File: src/rtl/regfile_param_if.sv
// Register-file bus: read/write selects, write data, scoreboard controls and read-back.
// The master drives the requests; the slave (the register file) drives the results.
interface regfile_param_if #(
  parameter int unsigned WIDTH = 16,
  parameter int unsigned AW    = 3
);
  localparam int unsigned NREGS = 2 ** AW;

  logic [AW-1:0]    regr0s;
  logic [AW-1:0]    regr1s;
  logic [AW-1:0]    regws;
  logic [WIDTH-1:0] regw;
  logic             we;
  logic             incr_pc;
  logic             rsv_en;
  logic [AW-1:0]    rsv_sel;
  logic [WIDTH-1:0] regr0;
  logic [WIDTH-1:0] regr1;
  logic [WIDTH-1:0] pc;
  logic             hazard0;
  logic             hazard1;
  logic [NREGS-1:0] busy;

  modport master (
    output regr0s, regr1s, regws, regw, we, incr_pc, rsv_en, rsv_sel,
    input  regr0, regr1, pc, hazard0, hazard1, busy
  );

  modport slave (
    input  regr0s, regr1s, regws, regw, we, incr_pc, rsv_en, rsv_sel,
    output regr0, regr1, pc, hazard0, hazard1, busy
  );
endinterface

File: src/rtl/regfile_param.sv
// Parameterised register file: R0 hard-wired to zero, top register is an auto-incrementing PC,
// optional write-to-read forwarding and a per-register reservation scoreboard. State moves on negedge.
module regfile_param #(
  parameter int unsigned WIDTH   = 16,
  parameter int unsigned AW      = 3,
  parameter int unsigned PC_STEP = 2,
  parameter int unsigned BYPASS  = 1
) (
  input  logic           clk,
  input  logic           reset,
  regfile_param_if.slave bus
);
  localparam int unsigned NREGS  = 2 ** AW;
  localparam int unsigned PC_IDX = NREGS - 1;
  localparam bit          BYP    = (BYPASS != 0);

  logic [WIDTH-1:0] r_regs [NREGS];
  logic [NREGS-1:0] r_busy;

  logic             w_wr_valid;
  logic             w_rsv_valid;
  logic [NREGS-1:0] w_busy_nxt;
  logic [WIDTH-1:0] w_pc_inc;
  logic [WIDTH-1:0] w_rd0;
  logic [WIDTH-1:0] w_rd1;
  logic             w_haz0;
  logic             w_haz1;

  assign w_wr_valid  = bus.we && (bus.regws != '0);
  assign w_rsv_valid = bus.rsv_en && (bus.rsv_sel != '0);
  assign w_pc_inc    = r_regs[PC_IDX] + WIDTH'(PC_STEP);

  // Reservation sets win over a same-edge write clear to the same register
  always_comb begin
    w_busy_nxt = r_busy;
    if (bus.we) w_busy_nxt[bus.regws] = 1'b0;
    if (w_rsv_valid) w_busy_nxt[bus.rsv_sel] = 1'b1;
    w_busy_nxt[0] = 1'b0;
  end

  always_ff @(negedge clk) begin
    if (reset) begin
      for (int unsigned i = 0; i < NREGS; i++) r_regs[i] <= '0;
      r_busy <= '0;
    end else begin
      for (int unsigned i = 1; i < PC_IDX; i++) begin
        if (w_wr_valid && (bus.regws == AW'(i))) r_regs[i] <= bus.regw;
      end
      // An explicit PC write overrides the increment
      if (w_wr_valid && (bus.regws == AW'(PC_IDX))) r_regs[PC_IDX] <= bus.regw;
      else if (bus.incr_pc)                           r_regs[PC_IDX] <= w_pc_inc;
      r_busy <= w_busy_nxt;
    end
  end

  // Forwarding covers the write port only; the PC increment is never visible early
  always_comb begin
    w_rd0 = (bus.regr0s == '0) ? '0 : r_regs[bus.regr0s];
    w_rd1 = (bus.regr1s == '0) ? '0 : r_regs[bus.regr1s];
    if (BYP && w_wr_valid && (bus.regws == bus.regr0s)) w_rd0 = bus.regw;
    if (BYP && w_wr_valid && (bus.regws == bus.regr1s)) w_rd1 = bus.regw;
  end

  // A pending write clears the hazard unless the same edge re-reserves that register
  always_comb begin
    w_haz0 = r_busy[bus.regr0s];
    w_haz1 = r_busy[bus.regr1s];
    if (BYP && bus.we && !(w_rsv_valid && (bus.rsv_sel == bus.regws))) begin
      if (bus.regws == bus.regr0s) w_haz0 = 1'b0;
      if (bus.regws == bus.regr1s) w_haz1 = 1'b0;
    end
  end

  assign bus.regr0   = w_rd0;
  assign bus.regr1   = w_rd1;
  assign bus.pc      = r_regs[PC_IDX];
  assign bus.hazard0 = w_haz0;
  assign bus.hazard1 = w_haz1;
  assign bus.busy    = r_busy;
endmodule
File: src/flat_wrapper.sv
// flat-port wrapper written by rule: the top's interface ports become plain ports
module regfile_param_flat 
#(
  parameter int unsigned WIDTH   = 16,
  parameter int unsigned AW      = 3,
  parameter int unsigned PC_STEP = 2,
  parameter int unsigned BYPASS  = 1
)
  (clk, reset, bus_regr0s, bus_regr1s, bus_regws, bus_regw, bus_we, bus_incr_pc, bus_rsv_en, bus_rsv_sel, bus_regr0, bus_regr1, bus_pc, bus_hazard0, bus_hazard1, bus_busy);
  regfile_param_if #(.WIDTH(WIDTH), .AW(AW)) bus_i ();
  input  logic clk;
  input  logic reset;
  input wire logic [$bits(bus_i.regr0s)-1:0] bus_regr0s;
  input wire logic [$bits(bus_i.regr1s)-1:0] bus_regr1s;
  input wire logic [$bits(bus_i.regws)-1:0] bus_regws;
  input wire logic [$bits(bus_i.regw)-1:0] bus_regw;
  input wire logic [$bits(bus_i.we)-1:0] bus_we;
  input wire logic [$bits(bus_i.incr_pc)-1:0] bus_incr_pc;
  input wire logic [$bits(bus_i.rsv_en)-1:0] bus_rsv_en;
  input wire logic [$bits(bus_i.rsv_sel)-1:0] bus_rsv_sel;
  output wire logic [$bits(bus_i.regr0)-1:0] bus_regr0;
  output wire logic [$bits(bus_i.regr1)-1:0] bus_regr1;
  output wire logic [$bits(bus_i.pc)-1:0] bus_pc;
  output wire logic [$bits(bus_i.hazard0)-1:0] bus_hazard0;
  output wire logic [$bits(bus_i.hazard1)-1:0] bus_hazard1;
  output wire logic [$bits(bus_i.busy)-1:0] bus_busy;
  assign bus_i.regr0s = bus_regr0s;
  assign bus_i.regr1s = bus_regr1s;
  assign bus_i.regws = bus_regws;
  assign bus_i.regw = bus_regw;
  assign bus_i.we = bus_we;
  assign bus_i.incr_pc = bus_incr_pc;
  assign bus_i.rsv_en = bus_rsv_en;
  assign bus_i.rsv_sel = bus_rsv_sel;
  assign bus_regr0 = bus_i.regr0;
  assign bus_regr1 = bus_i.regr1;
  assign bus_pc = bus_i.pc;
  assign bus_hazard0 = bus_i.hazard0;
  assign bus_hazard1 = bus_i.hazard1;
  assign bus_busy = bus_i.busy;
  regfile_param #(.WIDTH(WIDTH), .AW(AW), .PC_STEP(PC_STEP), .BYPASS(BYPASS)) u_core (.clk(clk), .reset(reset), .bus(bus_i));
endmodule
File: config.mk
export PLATFORM = asap7
export DESIGN_NAME = regfile_param_flat
export DESIGN_NICKNAME = d
export VERILOG_FILES = /design/src/rtl/regfile_param_if.sv /design/src/rtl/regfile_param.sv /design/src/flat_wrapper.sv
export SDC_FILE = /design/constraint.sdc
export NUM_CORES = 1
export LEC_CHECK = 0
export BUFFER_PORTS_ARGS = -buffer_cell BUFx4_ASAP7_75t_R
export CAP_MARGIN = 20
export CORE_MARGIN = 1
export CORE_UTILIZATION = 54
export CORNER = BC
export CTS_CLUSTER_DIAMETER = 40
export DETAILED_ROUTE_END_ITERATION = 8
export PLACE_DENSITY = 0.89
export REMOVE_ABC_BUFFERS = 1
export SETUP_SLACK_MARGIN = 10.0
export SKIP_CTS_REPAIR_TIMING = 1
export SLEW_MARGIN = 10
export SYNTH_ARGS = -nofsm -noshare
export SYNTH_HDL_FRONTEND = slang
export SYNTH_SLANG_ARGS = --single-unit
File: constraint.sdc
# times in ps, capacitances in fF
create_clock -name clk -period 260 [get_ports clk]
set_input_delay 65 -clock clk [delete_from_list [all_inputs] [get_ports clk]]
set_output_delay 65 -clock clk [all_outputs]
set_load 10 [all_outputs]
After elaboration in Yosys (flattened, before gate mapping) --
Memory sizes are Yosys's and may differ from the RTL's. Index checks and enable logic that the tools add are counted.
Storage, ports and cells: input bits 33, output and inout bits 58, bits in writable memories 128, memories kept 1, bits in registers 8, logic and storage cells 104
Memories:
- u_core.r_regs | depth 8, width 16, rd ports 3, clocked after memory_dff 0, write ports 8, line regfile_param.sv:17 | logic [WIDTH-1:0] r_regs [NREGS];
Cells by class: reduce and logical (&&, ||, !) cells 20, $add $sub $neg 1, bitwise gates (word level) 11, muxes and demuxes 53, equality and inequality tests 10, order comparisons 6
Operator list (count):
- $mux 16 | 12
- $mux 1 | 35
- $add 16x2->16 const B | 1
- $lt 3x4->1 const B | 4
- $mux 8 | 2
- $logic_and 1x1->1 | 15
- $eq 3x3->1 const B | 4
- $eq 3x3->1 | 3
- $and 8x8->8 | 1
- $not 8->8 | 1
- $or 1x1->1 | 8
- $or 8x8->8 | 1
- $bmux 1 s3 | 2
- $demux 1 s3 | 2
- $eq 3x2->1 const B | 2
- $ge 3x1->1 const B | 2
- $logic_not 3->1 | 2
- $reduce_bool 3->1 | 2
- $eq 3x1->1 const B | 1
- $logic_not 1->1 | 1

Depth between registers and ports, before layout --
Gate-level depths: netlist of run 1.
depth in word-level cells 9, depth in mapped cells 7, gate-level depth less buffers 5

==> results_dict.tcl, run 1 <==
set metrics [dict create \
    outcome "finished, violations left" \
    violations "setup timing" \
    cpLargestDelayFamily "compound AO/OA/AOI/OAI gates" \
    nNetsFinal 1279 \
    internal_power_w 0.001587 \
    avgRoutedWirePerCell_um 3.028 \
    critPathLaunch "u_core.r_regs[1][10]$_SDFFCE_NN0P_" \
    drt_iter0_markers 352 \
    overflow 0 \
    crit_required_ps 195 \
    worstSetupEndpoint "bus_regr0[10]" \
    cts_buffer_depth 2 \
    htreeDepth 4 \
    slowest_delay_ps 47 \
    timing.rr.start "u_core.r_regs[7][5]$_SDFFCE_NP0P_" \
    viasPerCell 8.497 \
    synth_area_per_cell_um2 0.1188 \
    layout-drive-gt1-share 0.5631 \
    switching_power_w 0.0006915 \
    antennaDiodeCount 0 \
    grt_max_degree 27 \
    ant_nets 0 \
    dpl.cell_count 1279 \
    path_depth 6 \
    slowest_stage "DFFLQNx1" \
    crit_fanout 3 \
    setup_violations 173 \
    num_rows 53 \
    core_area_um2 205.5 \
    grt_usage 0.1396 \
    startpoint_type "flip-flop" \
    die_h_um 16.42 \
    critical_path_buf_inv_count 1 \
    totalWireLength_mm 4.133 \
    worst_slew_margin_rel 0.7956 \
    cts_tree "built" \
    criticalPathCategory "flip-flop to output port" \
    placed_area_um2 140.2 \
    reg2reg_depth 7 \
    leakagePower_nw 124.5 \
    numPortBuffers 89 \
    path_cells "NOR2x1, AO21x1, AO221x1, OA211x2, AO21x1, BUFx6f" \
    grt_pass1_vias 9577 \
    ir_drop_mv 5.436 \
    syn2layout_area_growth_pct 41.29 \
    fin_cells 1365 \
    drc_errors 0 \
    rsz0062_at_grt "yes" \
    rrSetupSlack_ps 13 \
    synth_seq_cells 119 \
    ys_seq_area_frac 0.3092 \
    hpwlAfterDp_mm 2.117 \
    hold_class "flip-flop to flip-flop" \
    worstReg2RegEnd "u_core.r_regs[7][12]$_SDFFCE_NP0P_" \
    routabilityCongestion 0.5815 \
    skew_ps 4.388 \
    switching_share 0.3035 \
    pwr-share-clk 0.365 \
    grt_pass1_wl_mm 4.756 \
    numCtsBuffers 17 \
    start_util 0.5460 \
    pwr-share-comb 0.307 \
    design_area_um2 158.6 \
    maxSlewViolCount 0 \
    netlist_instances 945 \
    cap_violations 0 \
    cts_root_buffer "BUFx4" \
    syn_area_um2 112.2 \
    critPathArrivalTime_ps 356 \
    end_kind "output port" \
    seqPwrFrac 0.328 \
    finalWorstSetupSlack_ps -161.4 \
    p_per_area_nw_per_um2 14370 \
    yosysWarnings 1 \
    vias 11599 \
    io_pins 91 \
    clock_latency_ps 64 \
    crit_top_cell "AO21x1" \
    synth_cell_types 31 \
    worstMarginPinSlew_ps 65.41 \
    dieArea_um2 269.5 \
    die_w_um 16.42 \
    clk_pin_slew_worst_paths_ps 12 \
    dr.pass1.iters 4 \
    finalHoldViolations 0 \
    cts.sinks 119 \
]
-- cells by family (layout without fill, tap and decap cells) --
family	after synthesis	count (layout)	share of synthesized area
buffers and inverters	177	491	0.09432
flip-flops	119	119	0.3092
AO/OA/AOI/OAI	372	372	0.3682
other	1	1	0.0003898
XOR/XNOR	15	15	0.02144
AND/OR/NAND/NOR	261	261	0.2064
-- layout by cell type, fill, tap and decap left out, drive strengths merged, types with 5 or more instances in the layout --
| cell type | synthesis | final |
|---|---|---|
| AO221 | 34 | 34 |
| NAND2 | 142 | 142 |
| AND2 | 43 | 43 |
| DFFLQN | 119 | 119 |
| XNOR2 | 9 | 9 |
| XOR2 | 6 | 6 |
| OR2 | 5 | 5 |
| OR4 | 5 | 5 |
| OR3 | 18 | 18 |
| BUF | 93 | 402 |
| NOR2 | 40 | 40 |
| OAI21 | 34 | 34 |
| AO22 | 5 | 5 |
| AO32 | 12 | 12 |
| AO21 | 108 | 108 |
| INV | 84 | 89 |
| OA211 | 169 | 169 |
| OA21 | 7 | 7 |
-- area by class of cell --
| cell class | instances | area (um^2) |
|---|---|---|
| well taps | 106 | 3.091 |
| tie cells | 1 | 0.04374 |
| fillers | 715 | 46.99 |
| multi-input cells | 648 | 68.82 |
| clock buffers | 27 | 4.870 |
| flip-flops and latches | 119 | 34.72 |
| inverters | 84 | 4.170 |
| repair buffers | 375 | 42.49 |
| clock inverters | 5 | 0.3645 |
-- cell usage after synthesis --
library cell	n	share of area
AND2x2	43	0.034
AND3x1	3	0.0023
AND4x1	2	0.0018
AO21x1	108	0.084
AO221x1	34	0.044
AO222x2	1	0.0016
AO22x1	5	0.0058
AO32x1	12	0.012
AO33x2	1	0.0013
BUFx2	84	0.055
BUFx3	9	0.0070
DFFLQNx1	119	0.31
INVx1	84	0.033
NAND2x1	142	0.11
NOR2x1	40	0.031
NOR3x1	1	0.0014
OA211x2	169	0.18
OA21x2	7	0.0064
OAI21x1	34	0.035
OAI22x1	1	0.0013
OR2x2	4	0.0031
OR2x4	1	0.0010
OR3x1	17	0.013
OR3x4	1	0.0012
OR4x1	4	0.0036
OR4x2	1	0.0010
OR5x1	1	0.0010
OR5x2	1	0.0012
TIELOx1	1	0.00039
XNOR2x2	9	0.013
XOR2x2	6	0.0086
-- how the worst min path moves through the flow --
stage	startpoint	end	slack, ps	cells past startpoint
after global routing	u_core.r_regs[6][2]$_SDFFCE_NP0P_	u_core.r_regs[6][2]$_SDFFCE_NP0P_	62	2
after detailed placement	u_core.r_regs[6][2]$_SDFFCE_NP0P_	u_core.r_regs[6][2]$_SDFFCE_NP0P_	59	2
final	u_core.r_regs[6][2]$_SDFFCE_NP0P_	u_core.r_regs[6][2]$_SDFFCE_NP0P_	62	2
after global placement	u_core.r_regs[6][2]$_SDFFCE_NP0P_	u_core.r_regs[6][2]$_SDFFCE_NP0P_	59	2
after CTS	u_core.r_regs[6][2]$_SDFFCE_NP0P_	u_core.r_regs[6][2]$_SDFFCE_NP0P_	60	2
after floorplan	u_core.r_regs[2][0]$_SDFFCE_NN0P_	u_core.r_regs[2][0]$_SDFFCE_NN0P_	58	2
-- power by group through the flow --
stage / logic [W] / registers (W) / clock network (W)
2_1_floorplan: 0.000341 / 0.000766 / 0
5_1_grt: 0.000709 / 0.000748 / 0.000850
3_5_place_dp: 0.000596 / 0.000763 / 0
3_3_place_gp: 0.000590 / 0.000763 / 0
6_report: 0.000700 / 0.000748 / 0.000831
4_1_cts: 0.000600 / 0.000746 / 0.000819
-- metrics by stage --
stage                     hold slack [ps]    util  TNS (ps)  total power, W  worst slack, ps
after global routing                62.17  0.7714    -10523        0.002308           -165.6
after global placement              58.99  0.6823    -11367        0.001353           -93.10
after CTS                           59.61  0.7078     -8359        0.002165           -162.4
after floorplan                     58.23       -    -20923        0.001107           -200.3
final                               62.08  0.7714    -10363        0.002278           -161.4
after detailed placement            59.32  0.6823    -11590        0.001359           -94.69
-- tightest hold or removal path: stages, from the launching register on --
cell,delay (ps)
DFFLQNx1,42
NAND2x1,11
OA211x2,17
-- state kept, by name, summed over array words and instances, names as in the netlist --
name / cells
u_core.bus.busy: 7
u_core.r_regs: 112
-- routing by layer --
layer,routed length (um),GRT usage,up-vias
M3,2071,0.2955,1450
M4,737,0.03234,305
M1,-,-,3956
M7,0,0,-
M5,240,0.04382,16
M6,13,0,0
M2,1070,0.3053,5872
(Power assumes the default switching activity.)
==> inputs of run 2 (changes only) <==
MAX_ROUTING_LAYER = M5   (was unset)
==> run 2 against run 1 <==
  * Sequential cell count unchanged
  * Cell area down 1.3%
  * Sequential share of layout area increased by 0.30 points
  * The flow still finishes with violations (setup timing)
  * Clock skew decreased by 0.86 ps
  * First-iteration DRC count increased by 14%
  * Worst hold slack got worse by 1.3 ps
  * Combinational power shrank 2%
  * Largest cell class unchanged
  * Register-to-register slack about the same
==> results_dict.tcl, run 2 (synthesis gave the netlist of run 1 again) <==
set metrics [dict create \
    dr.pass1.iters 5 \
    rrSetupSlack_ps 14 \
    numPortBuffers 89 \
    worstReg2RegEnd "u_core.r_regs[7][12]$_SDFFCE_NP0P_" \
    crit_fanout 3 \
    grt_usage 0.1836 \
    criticalPathCategory "flip-flop to output port" \
    cts_tree "built" \
    skew_ps 3.523 \
    seqCellArea_um2 34.72 \
    slowest_stage "DFFLQNx1" \
    core_area_um2 205.5 \
    vias 11389 \
    clock_latency_ps 64 \
    critPathArrivalTime_ps 355 \
    outcome "finished, violations left" \
    setup_violations 119 \
    regMostFlops "u_core.r_regs" \
    clk_pin_slew_worst_paths_ps 11 \
    worst_slew_margin_rel 0.7991 \
    fill_cells 730 \
    num_rows 53 \
    multi_input_area_um2 68.12 \
    critPathLaunch "u_core.r_regs[1][2]$_SDFFCE_NN0P_" \
    hold_depth 2 \
    grt_pass1_vias 9502 \
    critical_path_buf_inv_count 1 \
    reg2reg_depth 7 \
    leakagePower_nw 122.3 \
    p_per_area_nw_per_um2 14920 \
    slowest_delay_ps 46 \
    cts_buffer_depth 2 \
    path_depth 6 \
    placed_area_um2 139.8 \
    startpoint_type "flip-flop" \
    avgRoutedWirePerCell_um 3.024 \
    grt_pass1_wl_mm 4.784 \
    ant_nets 0 \
    timing.rr.start "u_core.r_regs[7][5]$_SDFFCE_NP0P_" \
    viasPerCell 8.449 \
    antennaDiodeCount 0 \
    hold_class "flip-flop to flip-flop" \
    worstMarginPinSlew_ps 64.28 \
    cts.sinks 119 \
    layout_commonest_cell "BUFx3" \
    largest_reg_flops 112 \
    end_kind "output port" \
    numCtsBuffers 17 \
    syn2layout_area_growth_pct 39.39 \
    nNetsFinal 1262 \
    finalWorstSetupSlack_ps -160.4 \
    path_cells "NOR2x1, AO21x1, AO221x1, OA211x2, AO21x1, BUFx6f" \
    worst_hold_slack_ps 60.75 \
    layout-drive-gt1-share 0.5491 \
    violations "setup timing" \
    routabilityCongestion 0.6273 \
    crit_required_ps 195 \
    drc_errors 0 \
    hpwlAfterDp_mm 2.101 \
    io_pins 91 \
    maxSlewViolCount 0 \
    die_h_um 16.42 \
    htreeDepth 4 \
    overflow 0 \
    final_cell_mix "BUFx3 (200), OA211x2 (169), NAND2x1 (126), BUFx6f (118), DFFLQNx1 (118)" \
    ir_drop_mv 5.065 \
    dpl.cell_count 1274 \
    finalHoldViolations 0 \
    cts_root_buffer "BUFx4" \
    dieArea_um2 269.5 \
    totalWireLength_mm 4.076 \
    rsz0062_at_grt "yes" \
    cap_violations 0 \
    worstSetupEndpoint "bus_regr1[2]" \
    cpLargestDelayFamily "compound AO/OA/AOI/OAI gates" \
    crit_top_cell "AO21x1" \
    die_w_um 16.42 \
    design_area_um2 156.4 \
    place_ws_ps -94.69 \
    drt_iter0_markers 403 \
    fin_cells 1348 \
    grt_max_degree 27 \
    start_util 0.5460 \
]
## run 2: changes by cell type in the layout (fill, tap and decap cells not counted)
| cell | before | now |
|---|---|---|
| AND2x4 | 2 | 0 |
| BUFx6f | 125 | 118 |
| NAND2x2 | 26 | 16 |
| BUFx2 | 3 | 2 |
| BUFx4f | 5 | 4 |
| NAND2x1 | 116 | 126 |
| INVx2 | 12 | 11 |
| BUFx12 | 4 | 7 |
| AND2x2 | 41 | 43 |
| INVx3 | 16 | 15 |
| BUFx3 | 209 | 200 |
## run 2: how the worst min path moves through the flow
stage                                        from                                  to  slack (ps)
2_1_floorplan   u_core.r_regs[2][0]$_SDFFCE_NN0P_   u_core.r_regs[2][0]$_SDFFCE_NN0P_          58
6_report       u_core.r_regs[2][11]$_SDFFCE_NN0P_  u_core.r_regs[2][11]$_SDFFCE_NN0P_          61
4_1_cts         u_core.r_regs[6][2]$_SDFFCE_NP0P_   u_core.r_regs[6][2]$_SDFFCE_NP0P_          60
3_3_place_gp    u_core.r_regs[6][2]$_SDFFCE_NP0P_   u_core.r_regs[6][2]$_SDFFCE_NP0P_          59
5_1_grt        u_core.r_regs[2][11]$_SDFFCE_NN0P_  u_core.r_regs[2][11]$_SDFFCE_NN0P_          62
3_5_place_dp    u_core.r_regs[6][2]$_SDFFCE_NP0P_   u_core.r_regs[6][2]$_SDFFCE_NP0P_          59
## run 2: final cells by class
cell class,instances,area share
clock buffer,29,0.03514
sequential,119,0.2219
tie,1,0.0002796
timing repair buffer,358,0.2593
clock inverter,3,0.001398
tap,106,0.01976
inverter,84,0.02675
multi-input combinational,648,0.4355
## run 2: metrics by stage
| step | setup TNS [ps] | power, W | utilization |
|---|---|---|---|
| floorplan | -20923 | 0.001107 | - |
| global placement | -11327 | 0.001352 | 0.6802 |
| detailed placement | -11480 | 0.001357 | 0.6802 |
| CTS | -8273 | 0.002227 | 0.7080 |
| global route | -7829 | 0.002360 | 0.7610 |
| finish | -7678 | 0.002334 | 0.7610 |
## run 2: power breakdown
part	switching (W)	leakage (nW)	internal, W
clock	0.000313	5.30	0.000586
sequential	0.0000256	19.5	0.000722
combinational	0.000349	97.5	0.000338
## run 2: worst register-to-register path, delay by kind of cell (launching register included)
kind	cells	stage delay (ps)
DFF	1	49
and+or+nand+nor	3	107
buffers and inverters	2	35
AOI/OAI and AO/OA	2	45
## run 2: layer usage
layer  vias up  GRT usage  part of all wire  wire [um]
M7           -          -                 0          0
M6           0          -                 0          0
M5           0    0.03340             0.055        224
M4         280    0.02673              0.19        756
M3        1427     0.3073              0.49       2017
M2        5760     0.3133              0.26       1077
M1        3922          -                 -          -
==> inputs of run 3 (changes only) <==
CORE_UTILIZATION = 55   (was 54)
PLACE_DENSITY = 0.87   (was 0.89)
clock period = 440 ps   (was 260 ps; I/O delays follow)
==> run 3 against run 2 <==
  * The run still ends with setup timing unresolved
  * Non-clock buffer count is 69 lower
  * Cell count fell by 5.4%
  * Critical endpoint is now bus_regr1[15]
  * Register-to-register slack gained 190 ps
  * Clock skew up 1.5 ps
  * Sequential share of layout area increased by 1.8 points
  * Via count down 12%
  * Combinational power shrank 47%
==> results_dict.tcl, run 3 (synthesis gave the netlist of run 1 again) <==
set metrics [dict create \
    outcome "finished, violations left" \
    violations "setup timing" \
    fill_cells 872 \
    layout-drive-gt1-share 0.5004 \
    leakagePower_nw 107.8 \
    syn2layout_area_growth_pct 28.78 \
    nNetsFinal 1193 \
    num_rows 52 \
    ant_nets 0 \
    worstReg2RegEnd "u_core.r_regs[7][12]$_SDFFCE_NP0P_" \
    drc_errors 0 \
    drt_iter0_markers 296 \
    grt_max_degree 44 \
    grt_pass1_wl_mm 4.406 \
    finalWorstSetupSlack_ps -111.6 \
    antennaDiodeCount 0 \
    criticalPathCategory "flip-flop to output port" \
    setup_violations 57 \
    cts_buffer_depth 2 \
    internal_power_w 0.0009140 \
    crit_fanout 3 \
    rsz0062_at_grt "yes" \
    numPortBuffers 89 \
    total_power_w 0.001280 \
    design_area_um2 144.5 \
    cts_root_buffer "BUFx4" \
    maxSlewViolCount 0 \
    worst_slew_margin_rel 0.7595 \
    layout_commonest_cell "BUFx3" \
    finalHoldViolations 0 \
    worstMarginPinSlew_ps 76.95 \
    regMostFlops "u_core.r_regs" \
    seqPwrFrac 0.345 \
    pwr-share-comb 0.283 \
    timing.rr.start "u_core.r_regs[7][4]$_SDFFCE_NP0P_" \
    grt_util_m2 0.2760 \
    grt_use_m4 0.03318 \
    htreeDepth 4 \
    totalWireLength_mm 2.947 \
    core_area_um2 200.2 \
    pwr-share-clk 0.372 \
    grt_usage 0.1674 \
    hold_depth 2 \
    seqCellArea_um2 34.73 \
    grt-busiest-layer "M3" \
    reg2reg_depth 7 \
    end_kind "output port" \
    worstHoldStart "u_core.r_regs[2][11]$_SDFFCE_NN0P_" \
    skew_ps 4.987 \
    die_w_um 16.28 \
    dieArea_um2 265.2 \
    hpwlAfterDp_mm 1.937 \
    grt_pass1_vias 9084 \
    crit_required_ps 330 \
    largest_reg_flops 112 \
    cts.sinks 119 \
    io_pins 91 \
    m3_usage 0.2814 \
    vias 9982 \
    startpoint_type "flip-flop" \
    viasPerCell 7.829 \
    cap_violations 0 \
    final_cell_mix "BUFx3 (175), OA211x2 (169), NAND2x1 (142), DFFLQNx1 (117), AO21x1 (108)" \
    clk_pin_slew_worst_paths_ps 11 \
    switching_share 0.2860 \
    multi_input_area_um2 66.89 \
    clock_latency_ps 64 \
    ir_drop_mv 4.469 \
    cts_tree "built" \
    switching_power_w 0.0003661 \
    hold_path_end "u_core.r_regs[2][11]$_SDFFCE_NN0P_" \
    start_util 0.5607 \
    p_per_area_nw_per_um2 8858 \
    overflow 0 \
    critPathArrivalTime_ps 442 \
    die_h_um 16.28 \
    routabilityCongestion 0.6117 \
    avgRoutedWirePerCell_um 2.311 \
    hold_class "flip-flop to flip-flop" \
    dr.pass1.iters 6 \
    rrSetupSlack_ps 201 \
    numCtsBuffers 17 \
    placed_area_um2 134.6 \
]
-- run 3: cell count changes in the layout (fill, tap and decap cells not counted), sizes merged --
cell	delta
BUF	-68
INV	-3
-- run 3: per-layer routing --
metal  up-vias  wire length (um)
M7           -                 0
M3         872              1541
M1        3782                 -
M2        5226               924
M4         102               409
M6           0                 0
M5           0                73
-- run 3: stage by stage --
stage / utilization / setup TNS, ps / worst slack (ps) / hold slack, ps / cells
global route: 0.7220 / -4937 / -116.9 / 61.97 / 1275
global placement: 0.6723 / -4018 / -49.39 / 59.23 / 1224
floorplan: - / -13591 / -155.3 / 58.23 / 852
detailed placement: 0.6723 / -4185 / -51.47 / 59.21 / 1224
finish: 0.7220 / -4632 / -111.6 / 60.37 / 1275
CTS: 0.6979 / -5177 / -119.4 / 59.97 / 1254
-- run 3: critical path, cell delays in order, from the launching register on --
cell,delay [ps]
DFFLQNx1,45
NOR2x1,12
AO21x1,18
AO221x1,20
OA211x2,26
AO21x1,18
BUFx6f,17
-- run 3: final cells by class --
type                            instances  area share
Tie cell                                1   0.0003027
Sequential cell                       119      0.2403
Tap cell                              104     0.02098
Multi-Input combinational cell        648      0.4629
Clock buffer                           30     0.03551
Timing Repair Buffer                  289      0.2113
Inverter                               84     0.02875
-- run 3: worst max path at each step --
stage / start / to / cells after the start
2_1_floorplan: reset / u_core.r_regs[7][11]$_SDFFCE_NP0P_ / 4
4_1_cts: u_core.r_regs[1][7]$_SDFFCE_NN0P_ / bus_regr1[7] / 6
3_3_place_gp: u_core.r_regs[1][2]$_SDFFCE_NN0P_ / bus_regr0[2] / 6
5_1_grt: u_core.r_regs[1][2]$_SDFFCE_NN0P_ / bus_regr0[2] / 6
6_report: u_core.r_regs[1][15]$_SDFFCE_NN0P_ / bus_regr1[15] / 6
3_5_place_dp: u_core.r_regs[1][7]$_SDFFCE_NN0P_ / bus_regr1[7] / 6
-- run 3: power groups by stage --
| stage | combinational [W] | clock [W] | sequential, W |
|---|---|---|---|
| floorplan | 0.000201 | 0 | 0.000453 |
| global placement | 0.000330 | 0 | 0.000451 |
| detailed placement | 0.000333 | 0 | 0.000451 |
| CTS | 0.000335 | 0.000476 | 0.000441 |
| global route | 0.000372 | 0.000490 | 0.000442 |
| finish | 0.000363 | 0.000476 | 0.000441 |
